**config.mk**
```make
export PLATFORM = ihp-sg13g2
export DESIGN_NAME = decoder_2_4_hold_flat
export DESIGN_NICKNAME = d
export VERILOG_FILES = /design/src/rtl/decoder_2_4_hold_if.sv /design/src/rtl/decoder_2_4_hold.sv /design/src/flat_wrapper.sv
export SDC_FILE = /design/constraint.sdc
export NUM_CORES = 1
export LEC_CHECK = 0
export BUFFER_PORTS_ARGS = -buffer_cell sg13g2_buf_2
export CAP_MARGIN = 40
export CORE_AREA = 25 25 88 91
export CTS_CLUSTER_SIZE = 4
export DETAILED_ROUTE_END_ITERATION = 6
export DIE_AREA = 0 0 113 116
export SYNTH_ARGS = -nofsm -noshare
export SYNTH_HDL_FRONTEND = slang
export SYNTH_SLANG_ARGS = --single-unit
```
**constraint.sdc**
```tcl
create_clock -name clk -period 0.9 [get_ports clk]
set_clock_uncertainty 0.1 [all_clocks]
set_input_delay 0.09 -clock clk [delete_from_list [all_inputs] [get_ports clk]]
set_output_delay 0.09 -clock clk [all_outputs]
set_load 0.01 [all_outputs]
```
**src/rtl/decoder_2_4_hold_if.sv**
```systemverilog
// Request/strobe bundle between the upstream encoder side (master) and decoder_2_4_hold (slave).
// DEC_STICKY_EN adds the sticky-line clear input and the sticky observation output.
interface decoder_2_4_hold_if;
  logic       EIN;
  logic [1:0] in;
  logic       ready;
  logic [3:0] out;
  logic       EOUT;
  logic       done;
`ifdef DEC_STICKY_EN
  logic       clr_sticky;
  logic [3:0] sticky;

  modport master (
    output EIN, in, clr_sticky,
    input  ready, out, EOUT, done, sticky
  );

  modport slave (
    input  EIN, in, clr_sticky,
    output ready, out, EOUT, done, sticky
  );
`else
  modport master (
    output EIN, in,
    input  ready, out, EOUT, done
  );

  modport slave (
    input  EIN, in,
    output ready, out, EOUT, done
  );
`endif
endinterface

```
**src/rtl/decoder_2_4_hold.sv**
```systemverilog
// Registered 2-to-4 decoder that holds each accepted one-hot line for HOLD cycles.
// Optional feature macro: DEC_STICKY_EN (sticky record of every line decoded since clear/reset).
module decoder_2_4_hold #(
  parameter int HOLD = 4
) (
  input  logic              clk,
  input  logic              rst_n,
  decoder_2_4_hold_if.slave bus
);

  generate
    if ((HOLD < 1) || (HOLD > 255)) begin : g_bad_hold
      $error("decoder_2_4_hold: HOLD must be in 1..255");
    end
  endgenerate

  localparam logic [7:0] HOLD_M1     = 8'(HOLD - 1);
  localparam bit         SINGLE_HOLD = (HOLD == 1);

  typedef enum logic {
    ST_IDLE,
    ST_HOLD
  } state_t;

  state_t     state;
  logic [7:0] cnt;
  logic       accept;
  logic [3:0] line;

  // ready is a registered flag, so acceptance never depends combinationally on EIN via ready.
  assign accept = bus.EIN & bus.ready;
  assign line   = 4'b0001 << bus.in;

  // NOTE: synchronous reset lives inside the clocked block and all state uses non-blocking
  // assignments so every register samples the same pre-edge values.
  always_ff @(posedge clk) begin
    if (!rst_n) begin
      state     <= ST_IDLE;
      cnt       <= '0;
      bus.out   <= '0;
      bus.EOUT  <= 1'b0;
      bus.ready <= 1'b1;
      bus.done  <= 1'b0;
    end else if (accept) begin
      // Accept is only possible when idle or in the final hold cycle, so this covers back-to-back.
      state     <= ST_HOLD;
      cnt       <= HOLD_M1;
      bus.out   <= line;
      bus.EOUT  <= 1'b1;
      bus.ready <= SINGLE_HOLD;
      bus.done  <= SINGLE_HOLD;
    end else if (state == ST_HOLD) begin
      if (cnt != 8'd0) begin
        cnt       <= cnt - 8'd1;
        bus.ready <= (cnt == 8'd1);
        bus.done  <= (cnt == 8'd1);
      end else begin
        state     <= ST_IDLE;
        bus.out   <= '0;
        bus.EOUT  <= 1'b0;
        bus.ready <= 1'b1;
        bus.done  <= 1'b0;
      end
    end
  end

`ifdef DEC_STICKY_EN
  always_ff @(posedge clk) begin
    if (!rst_n) begin
      bus.sticky <= '0;
    end else if (bus.clr_sticky) begin
      bus.sticky <= accept ? line : 4'b0000;
    end else if (accept) begin
      bus.sticky <= bus.sticky | line;
    end
  end
`endif

endmodule

```
**src/flat_wrapper.sv**
```systemverilog
// flat-port wrapper written by rule: the top's interface ports become plain ports
module decoder_2_4_hold_flat 
#(
  parameter int HOLD = 4
)
  (clk, rst_n, bus_EIN, bus_in, bus_ready, bus_out, bus_EOUT, bus_done);
  decoder_2_4_hold_if bus_i ();
  input  logic clk;
  input  logic rst_n;
  input wire logic [$bits(bus_i.EIN)-1:0] bus_EIN;
  input wire logic [$bits(bus_i.in)-1:0] bus_in;
  output wire logic [$bits(bus_i.ready)-1:0] bus_ready;
  output wire logic [$bits(bus_i.out)-1:0] bus_out;
  output wire logic [$bits(bus_i.EOUT)-1:0] bus_EOUT;
  output wire logic [$bits(bus_i.done)-1:0] bus_done;
  assign bus_i.EIN = bus_EIN;
  assign bus_i.in = bus_in;
  assign bus_ready = bus_i.ready;
  assign bus_out = bus_i.out;
  assign bus_EOUT = bus_i.EOUT;
  assign bus_done = bus_i.done;
  decoder_2_4_hold #(.HOLD(HOLD)) u_core (.clk(clk), .rst_n(rst_n), .bus(bus_i));
endmodule
```
After elaboration in Yosys (flattened, before gate mapping)
Cells that the tools add are included.
- add/subtract/negate cells: 1
- equality and inequality tests: 2
- shifts and indexed selects: 1
- multiplexer cells: 16
- bitwise logic cells: 2
- reductions and logical operators: 7
- operators with widths (cell ; count):
    4-bit two-way mux ; 3
    1-bit two-way mux ; 10
    8-bit by 1-bit == test with 1-bit output (second input constant) ; 1
    8-bit nonzero test ; 1
    8-bit by 1-bit subtractor with 8-bit output (second input constant) ; 1
    2-bit two-way mux ; 3
    2-bit AND reduction ; 3
    2-bit nonzero test ; 2
    1-bit by 2-bit left shift with 4-bit output (first input constant) ; 1
    2-bit by 1-bit != test with 1-bit output (second input constant) ; 1
    2-bit OR reduction ; 1
    1-bit AND ; 1
    1-bit inverter ; 1
- flip-flop bits (word level): 16
- input port bits: 5
- logic and storage cells: 36

Depth between registers and ports, before layout
Gate-level depths: netlist (run 1).
- depth in word-level cells: 4
- depth in mapped cells: 5
- gate-level depth less buffers: 4

Worst setup path before layout (run 1)
Ideal clock, no wire load.
- path kind: flip-flop to flip-flop
- from: reg u_core.cnt[4]
- to: reg, netlist name u_core.bus.out[0]
- library setup time: 119 ps
- arrival: 772 ps
- data required time: 681 ps
- setup slack: -91 ps
- stages on the path, launching flop included: 6
- cells stage by stage: dfrbpq_1 -> or4_1 -> buf_4 -> nor4_2 -> nor2_2 -> a21o_1
- longest elaborated chain between the ends: 3
- RTL lines (element ; RTL line ; text):
    start: declaration ; decoder_2_4_hold.sv:26 ; logic [7:0] cnt;
    start signal: assignment ; decoder_2_4_hold.sv:54 ; cnt <= cnt - 8'd1;
    8-bit nonzero test ; decoder_2_4_hold.sv:53 ; if (cnt != 8'd0) begin
    2-bit by 1-bit != test with 1-bit output (no line) ; - ;
    2-bit AND reduction (no line) ; - ;
No other way between the ends.
A chain may end at the register's enable or synchronous reset.

Worst setup path after layout (run 1)
- from: reg u_core.cnt[7]
- to: reg, netlist name u_core.bus.done
- longest elaborated chain between the ends: 2
- RTL lines (element ; RTL line):
    8-bit by 1-bit == test with 1-bit output / 8-bit nonzero test (equally long branches) ; decoder_2_4_hold.sv:56, decoder_2_4_hold.sv:53
    1-bit two-way mux * ; decoder_2_4_hold.sv:53
Every way passes the cells marked *; elsewhere a longest branch is shown, timed or not.

==> results of run 1 <==
layout make-up:
type,instances,area [sq um],share of cell area [%]
tie cells,16,116,5.88
inverters,3,16.3,0.826
repair buffers,45,379,19.2
clock buffers,5,45.4,2.30
multi-input cells,59,631,32.0
flip-flops and latches,16,787,39.9
cell families (layout without fill, tap and decap cells):
group / count (synthesis) / after routing / share of synthesized area, %
buffers and inverters: 6 / 53 / 3.75
other: 1 / 16 / 0.501
flip-flops: 16 / 16 / 54.1
multiplexers: 1 / 1 / 1.25
AND/OR/NAND/NOR: 37 / 37 / 26.3
AO/OA/AOI/OAI: 21 / 21 / 14.1
stage by stage:
step	setup WS [ns]	area [sq um]	total power [mW]	TNS, ns
2_1_floorplan	-0.0912	1560	1.11	-0.560
3_5_place_dp	-0.153	1800	1.17	-1.51
6_report	-0.141	1980	1.43	-1.64
4_1_cts	-0.135	1870	1.42	-1.42
3_3_place_gp	-0.104	1800	1.17	-1.05
5_1_grt	-0.211	1980	1.49	-2.53
power by group:
group / switching, mW / internal, mW
combinational: 0.0859 / 0.0811
clock: 0.144 / 0.109
sequential: 0.0132 / 0.997
per-layer routing:
layer   wire length (microns)  vias to the layer above  part of all wire, %  GRT usage [%]
Metal2                   1450                      308                   55           6.93
Metal3                   1160                        8                   43           4.93
Metal5                      0                        -                    0              0
Metal1                      -                      406                    -              -
Metal4                     54                        0                  2.0              0
flip-flops by register name, summed over array words and instances, names as in the netlist:
signal / flops
u_core.bus.ready: 1
u_core.bus.EOUT: 1
u_core.bus.out: 4
u_core.cnt: 8
u_core.state: 1
u_core.bus.done: 1
worst min-delay path: stages:
cell and delay (ns):
buf_2 0.08, nand2_1 0.09, o21ai_1 0.06
timing repair:
item,in CTS,in global routing
pin swaps,5,11
gates resized for setup,4,7
endpoints found under the hold margin,0,1
setup buffers,2,6
hold buffers,0,2
setup endpoints to repair,16,16
path summary, 6_finish.rpt:
| path | startpoint | endpoint | slack [ns] | cells past startpoint |
|---|---|---|---|---|
| max | u_core.cnt[7] | u_core.bus.done | -0.14 | 4 |
| max reg2reg | u_core.cnt[7] | u_core.bus.done | -0.14 | 4 |
| min | rst_n | u_core.bus.EOUT | 0.07 | 3 |
| min reg2reg | u_core.bus.done | u_core.bus.done | 0.20 | 2 |
layout by cell type (no fill, tap or decap), types with 2 or more instances in the layout:
cell,n
dlygate4sd3_1,2
buf_2,20
nor2b_1,3
a21oi_1,8
or2_1,2
buf_1,27
o21ai_1,7
dfrbpq_1,14
nand3b_1,2
nor3_2,2
dfrbpq_2,2
nand2b_2,2
nor4_2,2
nand2_1,6
a21oi_2,2
and2_1,3
inv_1,3
a21o_1,4
nor2_2,2
nor3_1,6
tiehi,16
==> impl_metrics.env, run 1 <==
export IMPL_critPathMaxStageDelay_ns=0.29
export IMPL_nets=151
export IMPL_ys_seq_area_share_pct=54.1
export IMPL_period_share_pct=116
export IMPL_synth_cell_area_sq_um=1450
export IMPL_path_buf_inv=0
export IMPL_drt_pass1_iter_count=4
export IMPL_drc=0
export IMPL_drive_above_1_share_pct=24.3
export IMPL_drv_fanout=0
export IMPL_area_growth_pct=36.3
export IMPL_violations="negative setup slack"
export IMPL_outcome="finished, violations left"
export IMPL_vias=722
export IMPL_grt_ovfl_total=0
export IMPL_ys_warnings_count=1
export IMPL_rsz0062_at_grt="true"
export IMPL_synth_cell_type_count=24
export IMPL_tap_cells=0
export IMPL_slew_headroom_pct=93.6
export IMPL_final_max_slew_violation_count=0
export IMPL_vias_per_cell=5.01
export IMPL_drtIter0Drc=47
export IMPL_grt_max_degree=7
export IMPL_postSynthCellCount=82
export IMPL_hold_violations=0
export IMPL_die_h_microns=116
export IMPL_fmax_mhz=961
export IMPL_synth_common_cells="dfrbpq_1 (16), a21oi_1 (10), nand2_1 (7), nor3_1 (7), o21ai_1 (7)"
export IMPL_root_buffer="buf_2"
export IMPL_startpoint_type="register"
export IMPL_tightest_slew_ns=0.159
export IMPL_antenna_found_initial=0
export IMPL_required_ns=0.86
export IMPL_grt_pass1_wl_microns=4080
export IMPL_wl_per_cell_microns=18.5
export IMPL_grt_pass1_vias=702
export IMPL_yosys_area_top_type="dfrbpq_1"
export IMPL_die_area_sq_um=13100
export IMPL_path_max_fanout=5
export IMPL_synthTopCellsByArea="dfrbpq_1 (54%), a21oi_1 (6.3%), nor3_1 (4.4%)"
export IMPL_core_sq_um=4010
export IMPL_path_clk_slew_ns=0.05
export IMPL_ys_ff_latch=16
export IMPL_place_hpwl_microns=2050
export IMPL_slowest_stage="or4_1"
export IMPL_ys_flop_type="dfrbpq_1"
export IMPL_setup_violations_final=16
export IMPL_fill_cells=245
export IMPL_drv_cap=0
export IMPL_clk_latency_ns=0.19
export IMPL_yosysMostFrequentCell="dfrbpq_1"
export IMPL_clockBufferDepth=2
export IMPL_leakagePower_nw=135
export IMPL_ir_worst_vdd_uv=10400
export IMPL_arrival_ns=1.00
export IMPL_die_width_microns=113
export IMPL_min_period_ns=1.04
export IMPL_diodes=0
export IMPL_fin_ws_ns=-0.141
export IMPL_synth_top_area_share_pct=54.1
export IMPL_tritoncts_num_buffers=5
export IMPL_hold_path_class="in -> reg"
export IMPL_io_pins=12
export IMPL_port_buffers=11
export IMPL_cts_tree="done"
export IMPL_crit_type="reg -> reg"
export IMPL_hold_ws_ns=0.0676
export IMPL_grt_util_all_layers_pct=2.92
export IMPL_synth_area_per_cell_sq_um=17.7
export IMPL_num_rows=17
export IMPL_routed_wl_microns=2660
export IMPL_place_inst=129
export IMPL_layout_cells_non_filler=144
export IMPL_crit_path_cell_trace="or4_1 -> nor3_2 -> nand3_1 -> a21oi_1"
export IMPL_globalplace_congestion=0.486
export IMPL_power_density_nw_per_um2=724
export IMPL_end_kind="register"
export IMPL_initial_core_util_pct=36.2
export IMPL_fin_util_pct=49.3
export IMPL_drtAntennaViolNets=0
export IMPL_htree_levels=2
export IMPL_path_delay_family="simple AND/OR/NAND/NOR gates"
export IMPL_clock_sinks=16
Note: power is estimated with default switching activity, not from simulation.
==> run 2: changes to the inputs <==
RECOVER_POWER = 100   (was unset)
==> run 2 against run 1 <==
The flow still finishes with violations (negative setup slack). Combinational power decreased by 2%. Register-to-register slack is essentially flat. Final area down 0.64%. First-iteration DRC count grew 15%. Fmax hardly changed. Setup slack about the same. Sequential share of layout area increased by 0.26 points. Worst hold slack about the same. Clock-buffer cell count is the same. Core utilization down 0.32 points. Cell count did not move. Via count shrank 0.14%. Critical endpoint unchanged. Largest cell class unchanged.
==> impl_metrics.env, run 2 (synthesis gave the netlist of run 1 again) <==
export IMPL_outcome="finished, violations left"
export IMPL_violations="negative setup slack"
export IMPL_rsz0062_at_grt="true"
export IMPL_metal4_usage_pct=0
export IMPL_whs_endpoint="u_core.bus.EOUT"
export IMPL_end_kind="register"
export IMPL_r2r_slack_ns=-0.14
export IMPL_grt_max_degree=7
export IMPL_largest_register="u_core.cnt"
export IMPL_fin_ws_ns=-0.141
export IMPL_fmax_mhz=961
export IMPL_required_ns=0.86
export IMPL_area_growth_pct=35.4
export IMPL_grt_util_all_layers_pct=2.92
export IMPL_die_width_microns=113
export IMPL_path_clk_slew_ns=0.05
export IMPL_min_from="rst_n"
export IMPL_root_buffer="buf_2"
export IMPL_reg2reg_to="u_core.bus.done"
export IMPL_globalplace_congestion=0.486
export IMPL_routed_wl_microns=2670
export IMPL_crit_type="reg -> reg"
export IMPL_drtAntennaViolNets=0
export IMPL_clockBufferDepth=2
export IMPL_tightest_slew_ns=0.159
export IMPL_path_max_fanout=5
export IMPL_port_buffers=11
export IMPL_htree_levels=2
export IMPL_core_sq_um=4010
export IMPL_drt_pass1_iter_count=4
export IMPL_grt_metal2_usage_pct=6.93
export IMPL_ir_worst_vdd_uv=15300
export IMPL_startpoint_type="register"
export IMPL_hold_violations=0
export IMPL_place_hpwl_microns=2050
export IMPL_grt_pass1_wl_microns=4080
export IMPL_slew_headroom_pct=93.6
export IMPL_io_pins=12
export IMPL_power_density_nw_per_um2=727
export IMPL_min_period_ns=1.04
export IMPL_final_common_cell="buf_1"
export IMPL_wl_per_cell_microns=18.5
export IMPL_vias_per_cell=5.01
export IMPL_drc=0
export IMPL_total_power_mw=1.43
export IMPL_nets=151
export IMPL_drive_above_1_share_pct=19.4
export IMPL_tap_cells=0
export IMPL_grt_ovfl_total=0
export IMPL_reg2regPathDepth=4
export IMPL_drv_cap=0
export IMPL_cts_tree="done"
export IMPL_num_rows=17
export IMPL_grtUsagemetal3_pct=4.93
export IMPL_clock_sinks=16
export IMPL_drv_fanout=0
export IMPL_diodes=0
export IMPL_antenna_found_initial=0
export IMPL_drtIter0Drc=54
export IMPL_vias=721
export IMPL_final_cell_mix="buf_1 (34), tiehi (16), dfrbpq_1 (14), buf_2 (13), a21oi_1 (8)"
export IMPL_die_area_sq_um=13100
export IMPL_r2r_start="u_core.cnt[7]"
export IMPL_top_regs="u_core.cnt (8), u_core.bus.out (4)"
export IMPL_hold_path_class="in -> reg"
export IMPL_hold_ws_ns=0.0680
export IMPL_largest_reg_flops=8
export IMPL_clk_latency_ns=0.19
export IMPL_die_h_microns=116
export IMPL_final_max_slew_violation_count=0
export IMPL_grt_busiest_layer="Metal2"
export IMPL_grt_pass1_vias=702
export IMPL_period_share_pct=116
export IMPL_leakagePower_nw=135
export IMPL_setup_violations_final=16
export IMPL_tritoncts_num_buffers=5
export IMPL_initial_core_util_pct=36.2
export IMPL_arrival_ns=1.00
export IMPL_whs_path_depth=3
## run 2: layout make-up
| cell class | instances | area, sq um |
|---|---|---|
| clock buffers | 5 | 45.4 |
| flip-flops and latches | 16 | 787 |
| inverters | 3 | 16.3 |
| repair buffers | 45 | 367 |
| fillers | 247 | 2050 |
| tie cells | 16 | 116 |
| multi-input cells | 59 | 631 |
## run 2: routing by layer
| metal | wire length [microns] | vias up |
|---|---|---|
| Metal2 | 1460 | 309 |
| Metal5 | 0 | - |
| Metal4 | 46 | 0 |
| Metal1 | - | 406 |
| Metal3 | 1160 | 6 |
## run 2: repair_timing
| action | CTS | global route |
|---|---|---|
| pin swaps | 5 | 11 |
| setup endpoints to repair | 16 | 16 |
| endpoints found under the hold margin | 0 | 1 |
| setup buffers | 2 | 6 |
| hold buffers | 0 | 2 |
| gates resized for setup | 4 | 7 |
## run 2: how the worst max path moves through the flow
stage                  startpoint                end  slack [ns]  cells past startpoint
finish              u_core.cnt[7]    u_core.bus.done       -0.14                      4
detailed placement  u_core.cnt[4]  u_core.bus.out[3]       -0.15                      4
CTS                 u_core.cnt[6]  u_core.bus.out[3]       -0.13                      4
global route        u_core.cnt[7]  u_core.bus.out[1]       -0.21                      4
global placement    u_core.cnt[4]  u_core.bus.out[3]       -0.10                      4
floorplan           u_core.cnt[4]  u_core.bus.out[0]       -0.09                      5
## run 2: power breakdown
| part | switching, mW | internal [mW] |
|---|---|---|
| registers | 0.0130 | 0.997 |
| logic | 0.0859 | 0.0775 |
| clock network | 0.144 | 0.109 |
| total | 0.243 | 1.18 |
## run 2: critical path, stage by stage, from the launching register on
cell and delay (ns):
dfrbpq_1 0.18, or4_1 0.29, nor3_2 0.14, nand3_1 0.12
a21oi_1 0.09
## run 2: stage by stage
stage	cells	utilization [%]	setup slack (ns)	TNS [ns]	instance area (sq um)
global route	144	49.0	-0.211	-2.53	1960
CTS	136	46.7	-0.135	-1.42	1870
global placement	129	44.8	-0.104	-1.05	1800
floorplan	97	-	-0.0912	-0.560	1560
finish	144	49.0	-0.141	-1.64	1960
detailed placement	129	44.8	-0.153	-1.51	1800
==> run 3: changes to the inputs <==
--- a/config.mk
+++ b/config.mk
@@ -9,4 +9,5 @@
 export CAP_MARGIN = 40
 export CORE_AREA = 25 25 88 91
+export CTS_BUF_LIST = sg13g2_buf_4
 export CTS_CLUSTER_SIZE = 4
 export DETAILED_ROUTE_END_ITERATION = 6
==> constraint.sdc (replaced) <==
create_clock -name clk -period 0.9 [get_ports clk]
set_clock_uncertainty 0.1 [all_clocks]
set_input_delay 0.09 -clock clk [delete_from_list [all_inputs] [get_ports clk]]
set_output_delay 0.09 -clock clk [all_outputs]
set_load 0.1 [all_outputs]
==> run 3 against run 2 <==
The run still ends with negative setup slack unresolved. Sequential share of layout area barely moved. Via count fell by 1.4%. Final area rose by 0.55%. First-iteration DRC count fell by 19%. Clock-buffer cell count did not move. Fmax fell by 1.6%. Critical path depth rose by 1. Wire length fell by 2.6%. Flip-flop and latch count did not move. Critical path type unchanged. Highest routed layer unchanged.
==> impl_metrics.env, run 3 (synthesis gave the netlist of run 1 again) <==
export IMPL_whs_path_depth=3
export IMPL_port_buffers=11
export IMPL_path_clk_slew_ns=0.04
export IMPL_globalplace_congestion=0.492
export IMPL_largest_register="u_core.cnt"
export IMPL_grt_max_degree=7
export IMPL_top_regs="u_core.cnt (8), u_core.bus.out (4)"
export IMPL_vias_per_cell=5.04
export IMPL_reg2regPathDepth=5
export IMPL_end_kind="register"
export IMPL_largest_reg_flops=8
export IMPL_drtIter0Drc=44
export IMPL_required_ns=0.85
export IMPL_metal4_length_microns=47
export IMPL_metal2_length_microns=1410
export IMPL_clockBufferDepth=2
export IMPL_setup_violations_final=16
export IMPL_drt_pass1_iter_count=4
export IMPL_tap_cells=0
export IMPL_nets=147
export IMPL_ir_worst_vdd_uv=19700
export IMPL_whs_endpoint="u_core.bus.out[1]"
export IMPL_hold_ws_ns=0.0141
export IMPL_slew_headroom_pct=91.4
export IMPL_antenna_found_initial=0
export IMPL_diodes=0
export IMPL_crit_type="reg -> reg"
export IMPL_wl_per_cell_microns=18.4
export IMPL_grt_ovfl_total=0
export IMPL_final_cell_mix="buf_1 (25), tiehi (16), buf_2 (14), dfrbpq_1 (12), a21oi_1 (9)"
export IMPL_min_period_ns=1.06
export IMPL_clk_latency_ns=0.18
export IMPL_grt_pass1_wl_microns=4150
export IMPL_min_from="bus_in[1]"
export IMPL_routed_wl_microns=2600
export IMPL_setup_tns_final_ns=-1.75
export IMPL_core_sq_um=4010
export IMPL_tightest_slew_ns=0.216
export IMPL_r2r_start="u_core.cnt[6]"
export IMPL_clock_sinks=16
export IMPL_die_area_sq_um=13100
export IMPL_metal3_length_microns=1140
export IMPL_die_h_microns=116
export IMPL_area_growth_pct=36.2
export IMPL_place_hpwl_microns=2000
export IMPL_final_max_slew_violation_count=0
export IMPL_layout_cells_non_filler=141
export IMPL_startpoint_type="register"
export IMPL_hold_buffers=0
export IMPL_drv_fanout=0
export IMPL_htree_levels=2
export IMPL_outcome="finished, violations left"
export IMPL_root_buffer="buf_4"
export IMPL_violations="negative setup slack"
export IMPL_cts_tree="done"
export IMPL_io_pins=12
export IMPL_arrival_ns=1.01
export IMPL_drive_above_1_share_pct=25.5
export IMPL_power_density_nw_per_um2=809
export IMPL_grt_util_all_layers_pct=2.90
export IMPL_r2r_slack_ns=-0.16
export IMPL_rsz0062_at_grt="true"
export IMPL_vias=711
export IMPL_path_max_fanout=3
export IMPL_fin_ws_ns=-0.158
export IMPL_hold_path_class="in -> reg"
export IMPL_grt_pass1_vias=696
export IMPL_fin_util_pct=49.2
export IMPL_place_inst=125
export IMPL_fmax_mhz=946
export IMPL_total_power_mw=1.60
export IMPL_reg2reg_to="u_core.bus.ready"
export IMPL_die_width_microns=113
export IMPL_leakagePower_nw=134
export IMPL_drv_cap=0
export IMPL_tritoncts_num_buffers=5
export IMPL_hold_violations=0
export IMPL_period_share_pct=118
export IMPL_drc=0
export IMPL_initial_core_util_pct=36.2
export IMPL_final_common_cell="buf_1"
export IMPL_num_rows=17
export IMPL_drtAntennaViolNets=0
-- run 3: power breakdown --
| group | internal [mW] | switching, mW |
|---|---|---|
| sequential | 1.00 | 0.0137 |
| combinational | 0.0753 | 0.142 |
| clock | 0.207 | 0.159 |
-- run 3: final cells by class --
type	instances	area (sq um)
flip-flops and latches	16	791
inverters	3	16.3
clock buffers	5	72.6
tie cells	16	116
multi-input cells	59	626
fillers	242	2040
repair buffers	41	347
clock inverters	1	5.44
-- run 3: timing repair --
action	CTS	global route
endpoints found under the hold margin	0	0
pin swaps	10	8
resized for setup	4	6
setup buffers	4	7
endpoints found under the setup margin	16	16
-- run 3: worst max path at each step --
stage,startpoint,end,slack [ns]
floorplan,u_core.bus.ready,u_core.bus.out[0],-0.15
global placement,u_core.cnt[4],u_core.bus.out[2],-0.11
detailed placement,u_core.cnt[4],u_core.bus.out[2],-0.15
CTS,u_core.cnt[6],u_core.bus.out[2],-0.14
global route,u_core.cnt[6],u_core.bus.ready,-0.21
finish,u_core.cnt[6],u_core.bus.ready,-0.16
-- run 3: routing by layer --
layer | track usage, % | part of all wire [%] | vias up
Metal5 | 0 | 0 | -
Metal1 | - | - | 401
Metal2 | 6.93 | 54 | 292
Metal4 | 0 | 1.8 | 0
Metal3 | 4.87 | 44 | 18
-- run 3: critical path: stages (launching register included) --
cell and delay [ns]:
dfrbpq_2 0.19, or4_1 0.25, buf_2 0.11, nor3_2 0.11, a21oi_1 0.09, o21ai_1 0.09
-- run 3: stage by stage --
| stage | instance area (sq um) | worst slack [ns] |
|---|---|---|
| finish | 1970 | -0.158 |
| global route | 1970 | -0.211 |
| CTS | 1890 | -0.139 |
| detailed placement | 1770 | -0.146 |
| global placement | 1770 | -0.113 |
| floorplan | 1590 | -0.154 |
